`config.mk`:
```
export PLATFORM = asap7
export DESIGN_NAME = sap1_controller_sequencer
export DESIGN_NICKNAME = d
export VERILOG_FILES = /design/src/rtl/sap1_controller_sequencer.sv
export SDC_FILE = /design/constraint.sdc
export NUM_CORES = 1
export LEC_CHECK = 0
export ABC_AREA = 1
export BUFFER_PORTS_ARGS = -buffer_cell BUFx2_ASAP7_75t_R
export CORE_MARGIN = 1
export CORE_UTILIZATION = 40
export CORNER = TC
export CTS_CLUSTER_SIZE = 12
export DETAILED_ROUTE_END_ITERATION = 8
export MAX_ROUTING_LAYER = M5
export PLACE_DENSITY_LB_ADDON = 0.1
export SYNTH_ARGS = -nofsm -noshare
export SYNTH_HDL_FRONTEND = slang
export SYNTH_SLANG_ARGS = --single-unit
```
`constraint.sdc`:
```
# times in ps, capacitances in fF
create_clock -name CLK -period 310 [get_ports CLK]
set_clock_uncertainty 5 [all_clocks]
set_input_delay 15.5 -clock CLK [delete_from_list [all_inputs] [get_ports CLK]]
set_output_delay 15.5 -clock CLK [all_outputs]
set_load 2 [all_outputs]
```
`src/rtl/sap1_controller_sequencer.sv`:
```
// SAP-1 controller-sequencer: six-state one-hot ring counter advancing on the
// falling clock edge, plus the opcode decoder that produces the control word.
module sap1_controller_sequencer (
  input  logic       CLK,
  input  logic       CLR_bar,
  input  logic [3:0] opcode,
  output logic [5:0] t_state,
  output logic       Cp,
  output logic       Ep,
  output logic       Lm_bar,
  output logic       CE_bar,
  output logic       Li_bar,
  output logic       Ei,
  output logic       La_bar,
  output logic       Ea,
  output logic       Su,
  output logic       Eu,
  output logic       Lb_bar,
  output logic       Lo_bar,
  output logic       HLT
);

  localparam logic [3:0] OP_LDA = 4'b0000;
  localparam logic [3:0] OP_ADD = 4'b0001;
  localparam logic [3:0] OP_SUB = 4'b0010;
  localparam logic [3:0] OP_OUT = 4'b1110;
  localparam logic [3:0] OP_HLT = 4'b1111;

  typedef enum logic [5:0] {
    T1 = 6'b000001,
    T2 = 6'b000010,
    T3 = 6'b000100,
    T4 = 6'b001000,
    T5 = 6'b010000,
    T6 = 6'b100000
  } ring_e;

  ring_e state;
  ring_e state_next;
  logic  halted;
  logic  halted_next;

  // Falling-edge sequencing leaves a full half-cycle for the word to settle
  // before the rising edge at which the registers on the W bus load.
  always_ff @(negedge CLK or negedge CLR_bar) begin
    if (!CLR_bar) begin
      state  <= T1;
      halted <= 1'b0;
    end else begin
      state  <= state_next;
      halted <= halted_next;
    end
  end

  always_comb begin
    state_next  = state;
    halted_next = halted;
    if (!halted) begin
      case (state)
        T1: state_next = T2;
        T2: state_next = T3;
        T3: state_next = T4;
        T4: begin
          if (opcode == OP_HLT) halted_next = 1'b1;
          else                  state_next  = T5;
        end
        T5: state_next = T6;
        T6: state_next = T1;
        default: state_next = T1;
      endcase
    end
  end

  assign t_state = state;
  assign HLT     = halted;

  // Reset and halt both force the inactive word, so a held-low CLR_bar never
  // lets the T1 address word leak onto the bus.
  always_comb begin
    Cp     = 1'b0;
    Ep     = 1'b0;
    Lm_bar = 1'b1;
    CE_bar = 1'b1;
    Li_bar = 1'b1;
    Ei     = 1'b0;
    La_bar = 1'b1;
    Ea     = 1'b0;
    Su     = 1'b0;
    Eu     = 1'b0;
    Lb_bar = 1'b1;
    Lo_bar = 1'b1;
    if (CLR_bar && !halted) begin
      case (state)
        T1: begin
          Ep     = 1'b1;
          Lm_bar = 1'b0;
        end
        T2: Cp = 1'b1;
        T3: begin
          CE_bar = 1'b0;
          Li_bar = 1'b0;
        end
        T4: begin
          if (opcode == OP_LDA || opcode == OP_ADD || opcode == OP_SUB) begin
            Ei     = 1'b1;
            Lm_bar = 1'b0;
            Su     = (opcode == OP_SUB);
          end else if (opcode == OP_OUT) begin
            Ea     = 1'b1;
            Lo_bar = 1'b0;
          end
        end
        T5: begin
          if (opcode == OP_LDA) begin
            CE_bar = 1'b0;
            La_bar = 1'b0;
          end else if (opcode == OP_ADD || opcode == OP_SUB) begin
            CE_bar = 1'b0;
            Lb_bar = 1'b0;
            Su     = (opcode == OP_SUB);
          end
        end
        T6: begin
          if (opcode == OP_ADD || opcode == OP_SUB) begin
            Eu     = 1'b1;
            La_bar = 1'b0;
            Su     = (opcode == OP_SUB);
          end
        end
        default: ;
      endcase
    end
  end

endmodule
```
Word-level counts from Yosys, hierarchy flattened --
Cells that the tools add are included.
Word-level totals: memories kept 0, ROM bits 0, bits in registers 7, output and inout bits 19, bits of input ports 6, RAM bits 0, latch bits 0
Operators by class: $mul 0, mux-type cells 43, divide/modulo/power cells 0, shift operators 0, magnitude comparators 0, bitwise logic cells 1, reduce and logical (&&, ||, !) cells 7, add/sub/neg operators 0, eq/ne operators 11
Operators with widths (count):
- $mux 1 | 37
- $pmux 6 s5 | 1
- $eq 4x4->1 const B | 2
- $eq 6x1->1 const B | 1
- $eq 6x2->1 const B | 1
- $eq 6x3->1 const B | 1
- $eq 6x4->1 const B | 1
- $eq 6x5->1 const B | 1
- $eq 6x6->1 const B | 1
- $mux 6 | 1
- $pmux 1 s2 | 3
- $eq 4x1->1 const B | 1
- $eq 4x2->1 const B | 1
- $logic_not 4->1 | 1
- $logic_or 1x1->1 | 3
- $pmux 1 s3 | 1
- $ne 2x2->1 const B | 1
- $reduce_and 2->1 | 1
- $logic_and 1x1->1 | 1
- $logic_not 1->1 | 1
- $not 1->1 | 1

Logic depth before layout (Yosys ltp) --
Gate-level depths: netlist of run 1.
depth in word-level cells 6, mapped depth 8, depth with buffers taken out 7

==> results of run 1 <==
-- flip-flops by register name, indices dropped and copies added (netlist names) --
signal / cells
t_state: 6
HLT: 1
-- synth_stat cells --
| cell type | instances | area, sq um |
|---|---|---|
| NOR2x2 | 1 | 0.146 |
| NAND2x2 | 6 | 0.875 |
| NOR2x1 | 11 | 0.962 |
| OR3x1 | 3 | 0.262 |
| TIEHIx1 | 1 | 0.0437 |
| INVx5 | 1 | 0.102 |
| NOR3x1 | 4 | 0.642 |
| BUFx12f | 1 | 0.262 |
| OA21x2 | 1 | 0.102 |
| OAI21x1 | 7 | 0.816 |
| NAND3x1 | 2 | 0.321 |
| INVx2 | 5 | 0.292 |
| OR4x2 | 1 | 0.117 |
| DFFASRHQNx1 | 7 | 2.65 |
| AOI21x1 | 2 | 0.233 |
| NAND2x1 | 13 | 1.14 |
| AND4x1 | 1 | 0.102 |
| AND3x1 | 2 | 0.175 |
| INVx1 | 13 | 0.569 |
| AND2x2 | 4 | 0.350 |
| OR4x1 | 1 | 0.102 |
-- metrics by stage --
step	std cells	utilization
final	210	0.780
after global routing	210	0.780
after global placement	187	0.671
after CTS	206	0.757
after detailed placement	187	0.671
after floorplan	93	-
-- placed cells by master (no fill, tap or decap), drive strengths merged --
cell type / instances
AOI21: 2
AND3: 2
NOR2: 12
INV: 26
DFFASRHQN: 7
NAND2: 19
OA21: 1
NAND3: 2
OR3: 3
TIEHI: 7
NOR3: 4
OR4: 2
AND4: 1
AND2: 4
BUF: 75
OAI21: 7
-- worst max path at each step --
stage,depth (start not counted),slack [ps],endpoint
global route,7,-134,Su
finish,8,-125,Ea
global placement,7,-76,CE_bar
detailed placement,7,-76,CE_bar
floorplan,5,-72,CE_bar
CTS,7,-126,CE_bar
-- power by group through the flow --
stage | Clock (mW) | Sequential (mW) | Combinational [mW]
after global routing | 0.0344 | 0.0169 | 0.00622
after CTS | 0.0316 | 0.0169 | 0.00586
final | 0.0316 | 0.0169 | 0.00585
after floorplan | 0.00586 | 0.0172 | 0.00294
after global placement | 0.00586 | 0.0172 | 0.00575
after detailed placement | 0.00586 | 0.0172 | 0.00582
-- worst max-delay path: stages, from the launching register on --
cell,delay [ps]
DFFASRHQNx1,73
BUFx6f,28
INVx5,8
NAND2x2,10
INVx2,9
NAND3x1,11
OR4x2,44
INVx2,9
BUFx3,18
-- repair_timing --
item | CTS | global route
pin swaps | 8 | 8
gates resized for setup | 31 | 7
endpoints found under the hold margin | 0 | 0
endpoints found under the setup margin | 19 | 19
setup buffers | 10 | 5
-- layout make-up --
cell class | count | share of cell area
Inverter | 18 | 0.0544
Tie cell | 7 | 0.0161
Timing Repair Buffer | 72 | 0.362
Sequential cell | 7 | 0.139
Tap cell | 36 | 0.0552
Clock buffer | 3 | 0.0115
Multi-Input combinational cell | 59 | 0.343
Clock inverter | 8 | 0.0184
-- logic make-up after synthesis --
family / Yosys count / synth area share
and+or+nand+nor: 49 / 0.506
buffers and inverters: 20 / 0.119
AOI/OAI and AO/OA: 10 / 0.112
DFF: 7 / 0.259
other: 1 / 0.00426
-- per-layer routing --
layer / up-vias / track usage / routed length, um
M1: 433 / - / -
M7: - / - / 0
M6: 0 / - / 0
M4: 16 / 0.0192 / 18
M3: 48 / 0.151 / 136
M2: 518 / 0.122 / 89
M5: 0 / 0.0333 / 10
==> impl_metrics.json, run 1 <==
{
  "wire_per_inst_um": 1.21,
  "r2r_end": "t_state[2]$_DFFE_NN0P_",
  "holdBufCountCts": 0,
  "htree_levels": 1,
  "tns_ps": -1692,
  "syn_inst": 87,
  "finalSetupViolations": 19,
  "wirelength_um": 254,
  "post_drt_via_cell_ratio": 4.83,
  "track_usage": 0.0876,
  "min_to": "t_state[4]$_DFFE_NN0P_",
  "seq_area_sq_um": 2.65,
  "clockBufferDepth": 2,
  "grt_max_degree": 9,
  "cts-root-buf": "BUFx2",
  "p_leak_nw": 26.0,
  "worst_slack_ps": -125,
  "final_antenna_net_count": 0,
  "drt_pass1_iterations": 2,
  "n_fill_cell": 138,
  "dieWidth_um": 7.07,
  "cp-end-kind": "output port",
  "cts_sinks": 7,
  "clk_pin_slew_ps": 9,
  "cts_tree": "done",
  "fin_hold_ws_ps": 94.4,
  "ys_seq_area_frac": 0.259,
  "gp_congestion": 0.557,
  "p_seq_frac": 0.311,
  "p_total_uw": 54.4,
  "ff2ff_path_depth": 11,
  "timing_hold_violations_final": 0,
  "worst_pin_slew_ps": 50.0,
  "max_slew_margin": 0.844,
  "cts_inserted_buffers": 3,
  "die_area_sq_um": 49.9,
  "drtIter0Drc": 8,
  "globalRouteOverflowTotal": 0,
  "dpl_worst_slack_ps": -76.4,
  "route.detailed.drc": 0,
  "status": "complete, but fails checks",
  "critical_path_class": "reg -> out",
  "rr_startpoint": "t_state[3]$_DFFE_NN0P_",
  "synthDistinctLibCells": 21,
  "switchingPower_uw": 20.8,
  "multi_input_comb_area_sq_um": 6.52,
  "ir_drop_mv": 1.08,
  "r2r_slack_ps": 34,
  "swShare": 0.382,
  "comb_power_share": 0.108,
  "drive_above_1_share": 0.580,
  "io_buffer_count": 24,
  "avgSynthCellArea_sq_um": 0.118,
  "cp-start-kind": "flop",
  "hp-class": "reg -> reg",
  "rows": 18,
  "required_ps": 290,
  "die_y_um": 7.07,
  "syn_area_sq_um": 10.3,
  "hold_depth": 3,
  "slew_violations": 0,
  "start_util": 0.421,
  "p_int_uw": 33.6,
  "violations": "negative setup slack",
  "maxCapViolations": 0,
  "place_area_sq_um": 16.4,
  "yosysWarnings": 1,
  "area_delta_synth_final_pct": 85.4,
  "p_clk_frac": 0.581,
  "design_area_sq_um": 19.0,
  "p_per_area_nw_per_um2": 2860,
  "core_sq_um": 24.4,
  "final_nets": 181,
  "grt_pass1_wl_um": 416,
  "crit_arrival_ps": 415,
  "grt_pass1_vias": 1024,
  "synth_seq_cells": 7,
  "clock_latency_ps": 50,
  "rsz0062_at_grt": "yes",
  "cp-startpoint": "t_state[3]$_DFFE_NN0P_",
  "num_io_pins": 25,
  "vias": 1015,
  "hp-start": "t_state[4]$_DFFE_NN0P_",
  "hpwlAfterDp_um": 203,
  "diodes": 0,
  "cp_max_fo": 3
}
Note: power is estimated with default switching activity, not from simulation.
==> run 2: changes to the inputs <==
--- a/config.mk
+++ b/config.mk
@@ -14,6 +14,7 @@
 export DETAILED_ROUTE_END_ITERATION = 8
 export MAX_ROUTING_LAYER = M5
 export PLACE_DENSITY_LB_ADDON = 0.1
+export REMOVE_ABC_BUFFERS = 1
 export SYNTH_ARGS = -nofsm -noshare
 export SYNTH_HDL_FRONTEND = slang
 export SYNTH_SLANG_ARGS = --single-unit
==> run 2 against run 1 <==
Compared with the run above: the run still ends with negative setup slack unresolved; flip-flop and latch count is the same; routed wire length fell by 6.7%; critical path depth shrank 1; largest cell class is now multi-input gates; highest routed layer unchanged; clock power is essentially flat.
==> impl_metrics.json, run 2 (same netlist as run 1, synthesis figures left out) <==
{
  "worst_slack_ps": -132,
  "final_util": 0.742,
  "crit_arrival_ps": 422,
  "hpwlAfterDp_um": 186,
  "track_usage": 0.0831,
  "clk_pin_slew_ps": 10,
  "vias": 969,
  "die_area_sq_um": 49.9,
  "post_drt_via_cell_ratio": 4.85,
  "cts_sinks": 7,
  "switchingPower_uw": 20.8,
  "area_delta_synth_final_pct": 76.4,
  "p_int_uw": 33.1,
  "htree_levels": 1,
  "layout_commonest_cell": "BUFx3",
  "max_slew_margin": 0.841,
  "p_clk_frac": 0.589,
  "diodes": 0,
  "cts_inserted_buffers": 3,
  "io_buffer_count": 24,
  "status": "complete, but fails checks",
  "comb_power_share": 0.097,
  "drt_pass1_iterations": 4,
  "cp-startpoint": "t_state[0]$_DFFE_NN1P_",
  "clock_latency_ps": 50,
  "rsz0062_at_grt": "yes",
  "largest_reg_flops": 6,
  "cts-root-buf": "BUFx2",
  "hp-start": "opcode[0]",
  "ff2ff_path_depth": 10,
  "dieWidth_um": 7.07,
  "route.detailed.drc": 0,
  "core_sq_um": 24.4,
  "grt_max_degree": 9,
  "required_ps": 290,
  "cp-start-kind": "flop",
  "grt_pass1_wl_um": 409,
  "cp-end-kind": "output port",
  "p_seq_frac": 0.313,
  "layout_common_cells": "BUFx3 (45), INVx1 (16), NAND2x1 (13)",
  "rows": 18,
  "multi_input_comb_area_sq_um": 6.53,
  "wirelength_um": 237,
  "p_per_area_nw_per_um2": 2980,
  "cp_max_fo": 5,
  "die_y_um": 7.07,
  "gp_congestion": 0.556,
  "num_io_pins": 25,
  "start_util": 0.421,
  "globalRouteOverflowTotal": 0,
  "drtIter0Drc": 27,
  "drive_above_1_share": 0.549,
  "worst_pin_slew_ps": 50.9,
  "seq_area_sq_um": 2.65,
  "slew_violations": 0,
  "clockBufferDepth": 2,
  "final_antenna_net_count": 0,
  "grt_pass1_vias": 1029,
  "p_leak_nw": 23.8,
  "violations": "negative setup slack",
  "maxCapViolations": 0,
  "critical_path_class": "reg -> out",
  "final_nets": 171,
  "hp-class": "in -> out",
  "hold_depth": 3,
  "finalSetupViolations": 19,
  "wire_per_inst_um": 1.19,
  "swShare": 0.386,
  "cts_tree": "done",
  "timing_hold_violations_final": 0,
  "ir_drop_mv": 2.20,
  "rr_startpoint": "t_state[3]$_DFFE_NN0P_",
  "n_fill_cell": 156,
  "dpl_worst_slack_ps": -78.4
}
[run 2: area by class of cell]
type / count / share of cell area
well taps: 36 / 0.0580
multi-input cells: 59 / 0.361
repair buffers: 62 / 0.330
clock inverters: 8 / 0.0193
flip-flops and latches: 7 / 0.147
clock buffers: 3 / 0.0121
inverters: 18 / 0.0564
tie cells: 7 / 0.0169
[run 2: critical path: stages, from the launching register on]
cell and delay, ps:
DFFASRHQNx1 69, NAND2x2 33, NOR3x1 30, BUFx3 26, OAI21x1 7, OA21x2 23
NAND2x1 8, BUFx3 19
[run 2: routing by layer]
metal / vias to the layer above / GRT usage / wire (um)
M1: 412 / - / -
M2: 488 / 0.119 / 82
M3: 48 / 0.135 / 125
M4: 21 / 0.0284 / 16
M5: 0 / 0.0290 / 13
M6: 0 / - / 0
M7: - / - / 0
[run 2: path summary, 6_finish.rpt]
path	endpoint	slack, ps
worst max register to register	t_state[0]$_DFFE_NN1P_	48
worst min-delay path	Lo_bar	80
max in group asynchronous	t_state[0]$_DFFE_NN1P_	154
worst min register to register	t_state[4]$_DFFE_NN0P_	83
min in group asynchronous	t_state[4]$_DFFE_NN0P_	115
worst max-delay path	La_bar	-132
[run 2: power by group through the flow]
stage / clock (mW) / sequential (mW) / combinational, mW
2_1_floorplan: 0.00586 / 0.0172 / 0.00294
3_3_place_gp: 0.00586 / 0.0172 / 0.00518
3_5_place_dp: 0.00586 / 0.0172 / 0.00523
4_1_cts: 0.0320 / 0.0169 / 0.00524
5_1_grt: 0.0344 / 0.0169 / 0.00555
6_report: 0.0318 / 0.0169 / 0.00525
[run 2: what timing repair did]
action / 4_1_cts / 5_1_grt
setup buffers: 8 / 5
setup endpoints to repair: 19 / 19
resized for setup: 36 / 6
hold buffers: 0 / 0
pin swaps: 4 / 1
[run 2: stage by stage]
stage / instance area (sq um) / power (mW) / TNS (ps) / cells / hold slack, ps
5_1_grt: 18.1 / 0.0569 / -1916 / 200 / 81.7
6_report: 18.1 / 0.0540 / -1747 / 200 / 80.0
3_5_place_dp: 15.7 / 0.0283 / -941 / 182 / 82.2
2_1_floorplan: 10.3 / 0.0260 / -756 / 92 / 42.5
4_1_cts: 17.8 / 0.0542 / -1747 / 197 / 80.3
3_3_place_gp: 15.7 / 0.0282 / -912 / 182 / 81.7
==> run 3: changes to the inputs <==
--- a/config.mk
+++ b/config.mk
@@ -5,9 +5,8 @@
 export SDC_FILE = /design/constraint.sdc
 export NUM_CORES = 1
 export LEC_CHECK = 0
-export ABC_AREA = 1
 export BUFFER_PORTS_ARGS = -buffer_cell BUFx2_ASAP7_75t_R
-export CORE_MARGIN = 1
+export CORE_MARGIN = 1.2
 export CORE_UTILIZATION = 40
 export CORNER = TC
 export CTS_CLUSTER_SIZE = 12
==> run 3 against run 2 <==
Compared with the run above: the run still ends with negative setup slack unresolved; register-to-register slack gained 14 ps; die area grew 8.1%; worst hold slack gained 15 ps; clock power grew 4%; global-route usage grew 1.1 points; first-iteration DRC count shrank 30%; design area shrank 2.7%; core utilization grew 4.8 points; routed wire length grew 32%; sequential share of layout area grew 0.40 points; critical path depth shrank 2; critical path type unchanged; critical endpoint is now Lo_bar; largest power group is now combinational cells; highest routed layer unchanged.
==> impl_metrics.json, run 3 <==
{
  "synth.top_cell.area_share": 0.271,
  "violations": "negative setup slack",
  "comb_power_share": 0.753,
  "cts_tree": "done",
  "cts_sinks": 7,
  "critical_path_class": "reg -> out",
  "final_nets": 159,
  "die_area_sq_um": 53.9,
  "dieWidth_um": 7.35,
  "ys_seq_area_frac": 0.271,
  "grt_pass1_wl_um": 470,
  "p_int_uw": 197,
  "cp-start-kind": "flop",
  "drive_above_1_share": 0.592,
  "tns_ps": -1679,
  "io_buffer_count": 24,
  "switchingPower_uw": 138,
  "hold_depth": 3,
  "holdBufCountCts": 0,
  "timing_hold_violations_final": 0,
  "synth_flop_cell": "DFFASRHQNx1",
  "required_ps": 290,
  "layout_commonest_cell": "BUFx3",
  "cp-end-kind": "output port",
  "post_drt_via_cell_ratio": 5.96,
  "avgSynthCellArea_sq_um": 0.119,
  "synthArstFlopShare": 1.00,
  "num_io_pins": 25,
  "final_antenna_net_count": 0,
  "finalSetupViolations": 19,
  "maxCapViolations": 0,
  "swShare": 0.412,
  "wirelength_um": 314,
  "p_leak_nw": 19.7,
  "gp_congestion": 0.518,
  "globalRouteOverflowTotal": 0,
  "status": "complete, but fails checks",
  "fin_hold_ws_ps": 95.2,
  "yosysTopAreaCell": "DFFASRHQNx1",
  "vias": 1109,
  "r2r_end": "t_state[3]$_DFFE_NN0P_",
  "clk_pin_slew_ps": 12,
  "drtIter0Drc": 19,
  "clockBufferDepth": 2,
  "min_to": "t_state[5]$_DFFE_NN0P_",
  "htree_levels": 1,
  "p_per_area_nw_per_um2": 19000,
  "final_util": 0.790,
  "n_fill_cell": 122,
  "die_y_um": 7.35,
  "worst_slack_ps": -118,
  "ir_drop_mv": 6.32,
  "wire_per_inst_um": 1.69,
  "largest_reg_flops": 6,
  "crit_arrival_ps": 407,
  "p_total_uw": 336,
  "cts_inserted_buffers": 3,
  "rr_startpoint": "t_state[1]$_DFFE_NN0P_",
  "cts-root-buf": "BUFx2",
  "netlist_top_cells_count": "INVx1 (12), DFFASRHQNx1 (7), AND3x1 (6), AO21x1 (6)",
  "synthMostInstantiatedCell": "INVx1",
  "area_delta_synth_final_pct": 80.2,
  "synth.area.top_cells": "DFFASRHQNx1 (27%), BUFx6f (6.0%), AND3x1 (5.4%), AO21x1 (5.4%), INVx1 (5.4%)",
  "core_sq_um": 22.3,
  "ff2ff_path_depth": 6,
  "layout_common_cells": "BUFx3 (38), BUFx6f (14), INVx1 (13)",
  "syn_area_sq_um": 9.78,
  "yosysWarnings": 1,
  "rsz0062_at_grt": "yes",
  "p_seq_frac": 0.148,
  "route.detailed.drc": 0,
  "design_area_sq_um": 17.6,
  "grt_max_degree": 10,
  "hp-class": "reg -> reg",
  "cp_max_fo": 4,
  "drt_pass1_iterations": 2,
  "synthDistinctLibCells": 26,
  "p_clk_frac": 0.099,
  "diodes": 0,
  "track_usage": 0.0939,
  "max_slew_margin": 0.852,
  "clock_latency_ps": 52,
  "grt_pass1_vias": 1064,
  "hp-start": "HLT$_DFF_NN0_",
  "rows": 17,
  "start_util": 0.439,
  "place_area_sq_um": 14.5,
  "slew_violations": 0,
  "hpwlAfterDp_um": 208,
  "syn_inst": 82,
  "synth_seq_cells": 7,
  "worst_pin_slew_ps": 47.4,
  "r2r_slack_ps": 62
}
run 3: cell types whose count changed after synthesis, sizes merged, moves of 3 or more:
| cell | previous run | this run |
|---|---|---|
| AND4 | 1 | 6 |
| AO21 | 0 | 6 |
| BUF | 1 | 4 |
| NOR3 | 4 | 0 |
| NOR2 | 12 | 5 |
| OAI21 | 7 | 2 |
| NAND2 | 19 | 5 |
| OA21 | 1 | 4 |
| AND5 | 0 | 3 |
| INV | 19 | 14 |
| AND3 | 2 | 7 |
run 3: layout make-up:
class	count	area (sq um)	share of cell area
multi-input cells	56	6.47	0.367
repair buffers	58	5.85	0.332
flip-flops and latches	7	2.65	0.151
well taps	34	0.991	0.0562
inverters	13	0.787	0.0447
clock inverters	8	0.350	0.0199
tie cells	7	0.306	0.0174
clock buffers	3	0.219	0.0124
run 3: kinds of logic (layout without fill, tap and decap cells):
logic type                after synthesis  after routing  share of synthesized area
AOI/OAI and AO/OA                      16             16                      0.179
DFF                                     7              7                      0.271
buffers and inverters                  18             82                      0.130
xor gates and xnor gates                3              3                     0.0492
other                                   1              7                    0.00447
and+or+nand+nor                        37             37                      0.367
run 3: worst max-delay path by stage:
stage | start | to | slack, ps | depth (start not counted)
floorplan | t_state[4]$_DFFE_NN0P_ | Lo_bar | -86 | 4
global route | t_state[0]$_DFFE_NN1P_ | Lm_bar | -126 | 6
detailed placement | t_state[1]$_DFFE_NN0P_ | Lo_bar | -75 | 5
finish | t_state[1]$_DFFE_NN0P_ | Lo_bar | -118 | 5
CTS | t_state[4]$_DFFE_NN0P_ | Su | -115 | 5
global placement | t_state[1]$_DFFE_NN0P_ | Lo_bar | -75 | 5
run 3: what timing repair did:
item | CTS | global route
gates resized for setup | 47 | 10
pin swaps | 12 | 3
setup buffers | 9 | 5
setup endpoints to repair | 19 | 19
run 3: per-layer routing:
metal | up-vias | global-route usage | wire length [um] | share of wire
M7 | - | - | 0 | 0
M3 | 92 | 0.138 | 145 | 0.46
M5 | 0 | 0.0322 | 20 | 0.064
M4 | 22 | 0.0306 | 33 | 0.11
M6 | 0 | - | 0 | 0
M2 | 582 | 0.152 | 115 | 0.37
M1 | 413 | - | - | -
run 3: worst max-delay path, stage by stage, from the launching register on:
cell and delay [ps]:
DFFASRHQNx1 67, AND4x2 47, AND3x4 34, AND3x4 28
INVx2 8, BUFx6f 16
run 3: through the flow:
step	worst slack, ps	std cells
4_1_cts	-115	184
3_5_place_dp	-75.1	168
3_3_place_gp	-75.4	168
6_report	-118	186
2_1_floorplan	-86.3	84
5_1_grt	-126	186
run 3: power groups by stage:
stage | Sequential, mW | Clock (mW) | Combinational (mW)
2_1_floorplan | 0.0582 | 0.00586 | 0.109
3_3_place_gp | 0.0485 | 0.00586 | 0.191
3_5_place_dp | 0.0489 | 0.00586 | 0.190
4_1_cts | 0.0487 | 0.0323 | 0.243
5_1_grt | 0.0502 | 0.0371 | 0.262
6_report | 0.0496 | 0.0332 | 0.253
